`src/rtl/dcache_coherent_if.sv`:
```
// Bundle of processor-side, memory-side and coherence signals for one cache.
interface dcache_coherent_if;
    // Processor side
    logic        dmemREN;
    logic        dmemWEN;
    logic [31:0] dmemaddr;
    logic [31:0] dmemstore;
    logic [31:0] dmemload;
    logic        dhit;
    // Memory controller side
    logic        dREN;
    logic        dWEN;
    logic [31:0] daddr;
    logic [31:0] dstore;
    logic        cctrans;
    logic        ccwrite;
    logic [31:0] dload;
    logic        dwait;
    // Coherence snoop side
    logic        ccwait;
    logic        ccinv;
    logic [31:0] ccsnoopaddr;

    // Cache end of the bundle
    modport slave (
        input  dmemREN, dmemWEN, dmemaddr, dmemstore,
        output dmemload, dhit,
        output dREN, dWEN, daddr, dstore, cctrans, ccwrite,
        input  dload, dwait,
        input  ccwait, ccinv, ccsnoopaddr
    );

    // Processor / memory controller end of the bundle
    modport master (
        output dmemREN, dmemWEN, dmemaddr, dmemstore,
        input  dmemload, dhit,
        input  dREN, dWEN, daddr, dstore, cctrans, ccwrite,
        output dload, dwait,
        output ccwait, ccinv, ccsnoopaddr
    );
endinterface

```
`src/rtl/dcache_coherent.sv`:
```
// Direct-mapped one-word-per-frame write-back data cache with MSI snooping.
module dcache_coherent #(
    parameter int unsigned SETS  = 16,
    parameter int unsigned CPUID = 0
) (
    input  logic              CLK,
    input  logic              nRST,
    dcache_coherent_if.slave  bus
);
    localparam int unsigned IDX_W = $clog2(SETS);
    localparam int unsigned TAG_W = 32 - 2 - IDX_W;

    typedef enum logic [1:0] {ST_I = 2'd0, ST_S = 2'd1, ST_M = 2'd2} msi_e;
    typedef enum logic [1:0] {M_IDLE = 2'd0, M_WB = 2'd1, M_FETCH = 2'd2, M_DONE = 2'd3} main_e;
    typedef enum logic [1:0] {SN_IDLE = 2'd0, SN_WB = 2'd1, SN_DONE = 2'd2} snoop_e;

    // Frame storage
    logic [TAG_W-1:0] tag_q  [SETS];
    logic [31:0]      data_q [SETS];
    msi_e             st_q   [SETS];

    main_e  main_q, main_d;
    snoop_e sn_q, sn_d;
    msi_e   cap_q, cap_d;    // victim state observed when the miss was launched

    logic [IDX_W-1:0] req_idx, sn_idx;
    logic [TAG_W-1:0] req_tag, sn_tag;
    msi_e             cur_st, sn_st;
    logic             req_c, tag_hit_c, hit_c, abort_c, sn_match_c;

    logic             m_upd_c, m_inv_c, s_set_c;
    msi_e             s_st_c;

    logic             dren_c, dwen_c, cctrans_c, ccwrite_c;
    logic [31:0]      daddr_c, dstore_c;

    logic             unused_c;
    assign unused_c = ^32'(CPUID);

    // Address decode and frame lookup for the processor and snoop ports
    assign req_idx    = bus.dmemaddr[2 +: IDX_W];
    assign req_tag    = bus.dmemaddr[31 -: TAG_W];
    assign sn_idx     = bus.ccsnoopaddr[2 +: IDX_W];
    assign sn_tag     = bus.ccsnoopaddr[31 -: TAG_W];
    assign cur_st     = st_q[req_idx];
    assign sn_st      = st_q[sn_idx];
    assign tag_hit_c  = (tag_q[req_idx] == req_tag);
    assign sn_match_c = (sn_st != ST_I) && (tag_q[sn_idx] == sn_tag);
    assign req_c      = bus.dmemREN | bus.dmemWEN;

    // Hit only when the main FSM is not on the bus and no snoop is active
    assign hit_c = ((main_q == M_IDLE) || (main_q == M_DONE)) && !bus.ccwait && tag_hit_c &&
                   (bus.dmemWEN ? (cur_st == ST_M) : (bus.dmemREN && (cur_st != ST_I)));

    // A snoop changed the frame under an outstanding miss
    assign abort_c = (cur_st != cap_q);

    // Main and snoop FSM state registers
    always_ff @(posedge CLK or negedge nRST) begin
        if (!nRST) begin
            main_q <= M_IDLE;
            sn_q   <= SN_IDLE;
            cap_q  <= ST_I;
        end else begin
            main_q <= main_d;
            sn_q   <= sn_d;
            cap_q  <= cap_d;
        end
    end

    // Main FSM next state; frozen while a snoop owns the bus
    always_comb begin
        main_d = main_q;
        cap_d  = cap_q;
        if (!bus.ccwait) begin
            case (main_q)
                M_IDLE: begin
                    if (req_c && !hit_c) begin
                        cap_d  = cur_st;
                        main_d = (cur_st == ST_M) ? M_WB : M_FETCH;
                    end
                end
                M_WB: begin
                    if (abort_c) begin
                        main_d = M_IDLE;
                    end else if (!bus.dwait) begin
                        main_d = M_FETCH;
                        cap_d  = ST_I;
                    end
                end
                M_FETCH: begin
                    if (abort_c) begin
                        main_d = M_IDLE;
                    end else if (!bus.dwait) begin
                        main_d = M_DONE;
                    end
                end
                default: main_d = M_IDLE;
            endcase
        end
    end

    // Snoop FSM next state
    always_comb begin
        sn_d = sn_q;
        case (sn_q)
            SN_IDLE: begin
                if (bus.ccwait) begin
                    sn_d = (sn_match_c && (sn_st == ST_M)) ? SN_WB : SN_DONE;
                end
            end
            SN_WB: begin
                if (!bus.dwait) begin
                    sn_d = SN_DONE;
                end
            end
            SN_DONE: begin
                if (!bus.ccwait) begin
                    sn_d = SN_IDLE;
                end
            end
            default: sn_d = SN_IDLE;
        endcase
    end

    // Snoop outputs: frame state changes on invalidate or completed writeback
    always_comb begin
        s_set_c = 1'b0;
        s_st_c  = ST_I;
        case (sn_q)
            SN_IDLE: begin
                if (bus.ccwait && bus.ccinv && sn_match_c && (sn_st == ST_S)) begin
                    s_set_c = 1'b1;
                    s_st_c  = ST_I;
                end
            end
            SN_WB: begin
                if (!bus.dwait) begin
                    s_set_c = 1'b1;
                    s_st_c  = bus.ccinv ? ST_I : ST_S;
                end
            end
            default: ;
        endcase
    end

    // Main outputs and bus mux; a snoop overrides every main request
    always_comb begin
        dren_c    = 1'b0;
        dwen_c    = 1'b0;
        cctrans_c = 1'b0;
        ccwrite_c = 1'b0;
        daddr_c   = 32'd0;
        dstore_c  = 32'd0;
        m_upd_c   = 1'b0;
        m_inv_c   = 1'b0;
        if (bus.ccwait) begin
            if (sn_q == SN_WB) begin
                dwen_c   = 1'b1;
                daddr_c  = bus.ccsnoopaddr;
                dstore_c = data_q[sn_idx];
            end
        end else begin
            case (main_q)
                M_WB: begin
                    if (!abort_c) begin
                        dwen_c   = 1'b1;
                        daddr_c  = {tag_q[req_idx], req_idx, 2'b00};
                        dstore_c = data_q[req_idx];
                        m_inv_c  = !bus.dwait;
                    end
                end
                M_FETCH: begin
                    if (!abort_c) begin
                        dren_c    = 1'b1;
                        cctrans_c = 1'b1;
                        ccwrite_c = bus.dmemWEN;
                        daddr_c   = bus.dmemaddr;
                        m_upd_c   = !bus.dwait;
                    end
                end
                default: ;
            endcase
            if (hit_c && bus.dmemWEN) begin
                m_upd_c = 1'b1;
            end
        end
    end

    assign bus.dREN     = dren_c;
    assign bus.dWEN     = dwen_c;
    assign bus.cctrans  = cctrans_c;
    assign bus.ccwrite  = ccwrite_c;
    assign bus.daddr    = daddr_c;
    assign bus.dstore   = dstore_c;
    assign bus.dhit     = hit_c;
    assign bus.dmemload = hit_c ? data_q[req_idx] : 32'd0;

    // Frame array update; snoop state change applied last
    always_ff @(posedge CLK or negedge nRST) begin
        if (!nRST) begin
            for (int i = 0; i < int'(SETS); i++) begin
                tag_q[i]  <= '0;
                data_q[i] <= 32'd0;
                st_q[i]   <= ST_I;
            end
        end else begin
            if (m_upd_c) begin
                tag_q[req_idx]  <= req_tag;
                data_q[req_idx] <= bus.dmemWEN ? bus.dmemstore : bus.dload;
                st_q[req_idx]   <= bus.dmemWEN ? ST_M : ST_S;
            end
            if (m_inv_c) begin
                st_q[req_idx] <= ST_I;
            end
            if (s_set_c) begin
                st_q[sn_idx] <= s_st_c;
            end
        end
    end
endmodule

```
`src/flat_wrapper.sv`:
```
// flat-port wrapper written by rule: the top's interface ports become plain ports
module dcache_coherent_flat 
#(
    parameter int unsigned SETS  = 16,
    parameter int unsigned CPUID = 0
)
  (CLK, nRST, bus_dmemREN, bus_dmemWEN, bus_dmemaddr, bus_dmemstore, bus_dmemload, bus_dhit, bus_dREN, bus_dWEN, bus_daddr, bus_dstore, bus_cctrans, bus_ccwrite, bus_dload, bus_dwait, bus_ccwait, bus_ccinv, bus_ccsnoopaddr);
  dcache_coherent_if bus_i ();
  input  logic CLK;
  input  logic nRST;
  input wire logic [$bits(bus_i.dmemREN)-1:0] bus_dmemREN;
  input wire logic [$bits(bus_i.dmemWEN)-1:0] bus_dmemWEN;
  input wire logic [$bits(bus_i.dmemaddr)-1:0] bus_dmemaddr;
  input wire logic [$bits(bus_i.dmemstore)-1:0] bus_dmemstore;
  output wire logic [$bits(bus_i.dmemload)-1:0] bus_dmemload;
  output wire logic [$bits(bus_i.dhit)-1:0] bus_dhit;
  output wire logic [$bits(bus_i.dREN)-1:0] bus_dREN;
  output wire logic [$bits(bus_i.dWEN)-1:0] bus_dWEN;
  output wire logic [$bits(bus_i.daddr)-1:0] bus_daddr;
  output wire logic [$bits(bus_i.dstore)-1:0] bus_dstore;
  output wire logic [$bits(bus_i.cctrans)-1:0] bus_cctrans;
  output wire logic [$bits(bus_i.ccwrite)-1:0] bus_ccwrite;
  input wire logic [$bits(bus_i.dload)-1:0] bus_dload;
  input wire logic [$bits(bus_i.dwait)-1:0] bus_dwait;
  input wire logic [$bits(bus_i.ccwait)-1:0] bus_ccwait;
  input wire logic [$bits(bus_i.ccinv)-1:0] bus_ccinv;
  input wire logic [$bits(bus_i.ccsnoopaddr)-1:0] bus_ccsnoopaddr;
  assign bus_i.dmemREN = bus_dmemREN;
  assign bus_i.dmemWEN = bus_dmemWEN;
  assign bus_i.dmemaddr = bus_dmemaddr;
  assign bus_i.dmemstore = bus_dmemstore;
  assign bus_dmemload = bus_i.dmemload;
  assign bus_dhit = bus_i.dhit;
  assign bus_dREN = bus_i.dREN;
  assign bus_dWEN = bus_i.dWEN;
  assign bus_daddr = bus_i.daddr;
  assign bus_dstore = bus_i.dstore;
  assign bus_cctrans = bus_i.cctrans;
  assign bus_ccwrite = bus_i.ccwrite;
  assign bus_i.dload = bus_dload;
  assign bus_i.dwait = bus_dwait;
  assign bus_i.ccwait = bus_ccwait;
  assign bus_i.ccinv = bus_ccinv;
  assign bus_i.ccsnoopaddr = bus_ccsnoopaddr;
  dcache_coherent #(.SETS(SETS), .CPUID(CPUID)) u_core (.CLK(CLK), .nRST(nRST), .bus(bus_i));
endmodule
```
`config.mk`:
```
export PLATFORM = ihp-sg13g2
export DESIGN_NAME = dcache_coherent_flat
export DESIGN_NICKNAME = d
export VERILOG_FILES = /design/src/rtl/dcache_coherent_if.sv /design/src/rtl/dcache_coherent.sv /design/src/flat_wrapper.sv
export SDC_FILE = /design/constraint.sdc
export NUM_CORES = 2
export LEC_CHECK = 0
export BUFFER_PORTS_ARGS = -buffer_cell sg13g2_buf_2
export CORE_MARGIN = 24
export CORE_UTILIZATION = 54
export CTS_CLUSTER_SIZE = 5
export DETAILED_ROUTE_END_ITERATION = 16
export GPL_ROUTABILITY_DRIVEN = 0
export PLACE_DENSITY = 0.73
export SETUP_SLACK_MARGIN = 0.5
export SLEW_MARGIN = 20
export SYNTH_ARGS = -nofsm -noshare
export SYNTH_HDL_FRONTEND = slang
export SYNTH_SLANG_ARGS = --single-unit
```
`constraint.sdc`:
```
create_clock -name CLK -period 7.3 [get_ports CLK]
set_input_delay 1.095 -clock CLK [delete_from_list [all_inputs] [get_ports CLK]]
set_output_delay 1.095 -clock CLK [all_outputs]
set_load 0.02 [all_outputs]
```
==> flow_metrics.py <==
metrics = {
    "critical_path": {
        "crit_top_cell": "buf_1",
        "worstPathArrival_ns": 4.60,
        "reg2reg_depth": 14,
        "crit_slowest_cell": "nor4_1",
        "startpoint_type": "primary input",
        "end_kind": "primary output",
        "crit_fanout": 8,
        "path_cells": "buf_2 > buf_4 > buf_2 > buf_1 > buf_1 > buf_1 > mux4_1 > a22oi_1 > nand2_1 > xnor2_1 > nor4_1 > buf_1 > buf_1 > buf_1 > a22oi_1 > nand2_1 > buf_2",
        "criticalPathCategory": "in2out",
        "required_ns": 6.20,
        "max_stage_delay_ns": 0.51,
    },
    "pwr": {
        "ir_worst_vdd_v": 0.00320,
        "p_leak_nw": 5540,
        "powerDensity_nw_per_um2": 170,
    },
    "finish": {
        "utilization_pct": 61.2,
        "area.growth.synth_to_final_pct": 11.7,
        "antenna_cells": 0,
        "drive_gt1_share_pct": 10.9,
        "nNetsFinal": 4863,
    },
    "run_status": {
        "violations": "fanout limit",
        "status": "complete, but fails checks",
    },
    "timing": {
        "worstMarginPinSlew_ns": 0.878,
        "final-setup-viol-count": 0,
        "fin_crit_sh_pct": 78.0,
        "relSlewSlack_pct": 65.0,
        "finalMaxSlewViolations": 0,
        "rsz0062_at_grt": "false",
        "drv_fanout": 1,
        "fmax_mhz": 176,
        "clock-skew-final_ns": 0.0520,
        "fin_crit_ns": 5.70,
        "fin_tns_setup_ns": 0,
        "final-hold-violation-count": 0,
    },
    "floorplan": {
        "die_height_um": 485,
        "row_count": 114,
        "ios": 236,
        "die_area_sq_um": 235000,
        "core_area_sq_um": 188000,
        "initial_utilization_pct": 54.8,
        "die_w_um": 485,
        "tapCellCount": 0,
    },
    "global_route": {
        "grt_start_max_net_pins": 17,
        "grt_use_metal4_pct": 0.424,
        "antenna_found_initial": 0,
        "grt_busiest_layer": "Metal2",
        "grt_use_metal2_pct": 29.5,
        "grt_util_metal3_pct": 21.6,
        "grt.overflow.total": 0,
        "grt_use_total_pct": 12.7,
        "grt_pass1_wl_um": 342000,
        "grt_pass1_vias": 39810,
    },
    "clocking": {
        "clk_latency_ns": 0.45,
        "cts-htree-levels": 5,
        "clockRootBuffer": "buf_16",
        "cts_hold_buf": 0,
        "postCtsSetupBuffers": 0,
        "cts_num_sinks": 966,
        "ctsResizeCount": 0,
        "cts_tree": "done",
        "clk_pin_slew_ns": 0.02,
        "clk_path_buf_depth": 4,
        "cts_made_buffers": 243,
    },
    "synth": {
        "yosys.area.top_type": "dfrbpq_1",
        "yosys-top-cells-area": "dfrbpq_1, mux2_1, mux4_1",
        "yosysTopAreaCellShare_pct": 45.9,
        "seq_area_frac_synth_pct": 45.9,
        "syn_area_sq_um": 103000,
        "synthCells": 4024,
        "ys.flop_type": "dfrbpq_1",
        "synth_fp_nets": 4159,
        "yosys_warnings": 1,
        "ys_seq_elements": 966,
        "synth_cell_types": 40,
        "avgSynthCellArea_sq_um": 25.6,
    },
    "detailed_routing": {
        "wire_per_inst_um": 50.6,
        "vias_per_cell": 8.02,
        "dr_total_vias": 37923,
        "antenna_left": 0,
        "routed_wl_um": 239000,
        "drc_errors": 0,
        "drt_iter0_markers": 2476,
        "first_pass_iters": 6,
    },
    "hold_path": {
        "worstHoldPathType": "reg2reg",
        "worstHoldPathCells": 2,
    },
    "flow_run": {
        "maxCapViolCount": 0,
    },
    "place": {
        "dp_hpwl_um": 179000,
        "port_buffers": 235,
    },
}
-- worst paths after layout --
path	endpoint	slack, ns	startpoint
max	bus_daddr[12]	1.60	bus_dmemaddr[3]
min	u_core.cap_q[1]	0.29	u_core.cap_q[1]
max reg2reg	u_core.data_q[22]	3.51	u_core.tag_q[406]
min reg2reg	u_core.cap_q[1]	0.29	u_core.cap_q[1]
max in group asynchronous	u_core.tag_q[319]	4.39	nRST
min in group asynchronous	u_core.data_q[168]	0.93	nRST
-- through the flow --
step | hold slack, ns | instances | area (sq um) | setup WS, ns | total power [mW]
6_report | 0.287 | 4730 | 115000 | 1.60 | 19.6
5_1_grt | 0.309 | 4730 | 115000 | 1.42 | 20.0
4_1_cts | 0.284 | 4730 | 115000 | 1.59 | 19.5
3_5_place_dp | 0.277 | 4483 | 104000 | 1.62 | 12.6
3_3_place_gp | 0.273 | 4483 | 104000 | 1.59 | 12.6
2_1_floorplan | 0.262 | 4024 | 103000 | 3.36 | 11.8
-- layout make-up --
class,instances,area [sq um]
clock buffers,246,11100
clock inverters,1,5.44
fillers,8392,73000
inverters,82,450
multi-input cells,2481,48700
flip-flops and latches,966,47300
repair buffers,954,7410
-- layout by cell type, fill, tap and decap left out --
master,count
buf_1,700
nor4_2,3
and2_1,69
inv_2,2
and3_1,2
nor4_1,6
nand2b_1,44
nor2b_1,37
mux2_1,1172
or4_1,2
mux4_1,516
nand2_1,92
buf_2,251
or2_1,6
nand3_1,44
nor2_2,1
and4_1,3
or3_1,5
nand2_2,1
nand4_1,25
nor3_2,1
dfrbpq_1,966
buf_4,2
nand2b_2,4
nor2b_2,2
nor2_1,53
a21oi_1,67
a21oi_2,1
a22oi_1,103
a21o_1,4
and3_2,1
nand3b_1,13
nor3_1,47
inv_1,81
buf_8,2
xnor2_1,36
a221oi_1,16
buf_16,245
xor2_1,24
o21ai_1,81
-- kinds of logic after synthesis --
group                  after synthesis  synth area share, %
XOR/XNOR                            60                0.846
buffers and inverters              577                 6.75
multiplexers                      1688                 39.7
AND/OR/NAND/NOR                    461                 4.04
flip-flops                         966                 45.9
AO/OA/AOI/OAI                      272                 2.68
-- worst max-delay path: cells and delay by family --
family,cells,cell delay (ns)
buf+inv,10,1.99
mux,1,0.30
compound gates,2,0.30
xor+xnor,1,0.19
simple gates,3,0.73
-- where the power goes --
group	switching [mW]	internal (mW)
clock network	1.99	4.88
registers	0.723	9.07
logic	1.12	1.77
-- per-layer routing --
metal / part of all wire, % / vias to the layer above / wire length [um]
Metal4: 3.9 / 56 / 9250
Metal3: 47 / 1224 / 112000
Metal2: 49 / 18733 / 116000
Metal5: 0.52 / - / 1230
Metal1: - / 17910 / -
-- cell usage after synthesis, types with 49 or more instances --
cell	number
mux2_1	1172
dfrbpq_1	966
mux4_1	516
buf_1	270
a22oi_1	103
nand2_1	92
o21ai_1	81
inv_1	80
buf_4	75
buf_8	72
and2_1	69
a21oi_1	67
nor2_1	53
buf_2	49
-- registers in the layout, indices dropped and copies added, names as in the netlist --
| register | count |
|---|---|
| u_core.sn_q | 2 |
| u_core.st_q | 32 |
| u_core.cap_q | 2 |
| u_core.data_q | 512 |
| u_core.main_q | 2 |
| u_core.tag_q | 416 |
(Power assumes the default switching activity.)
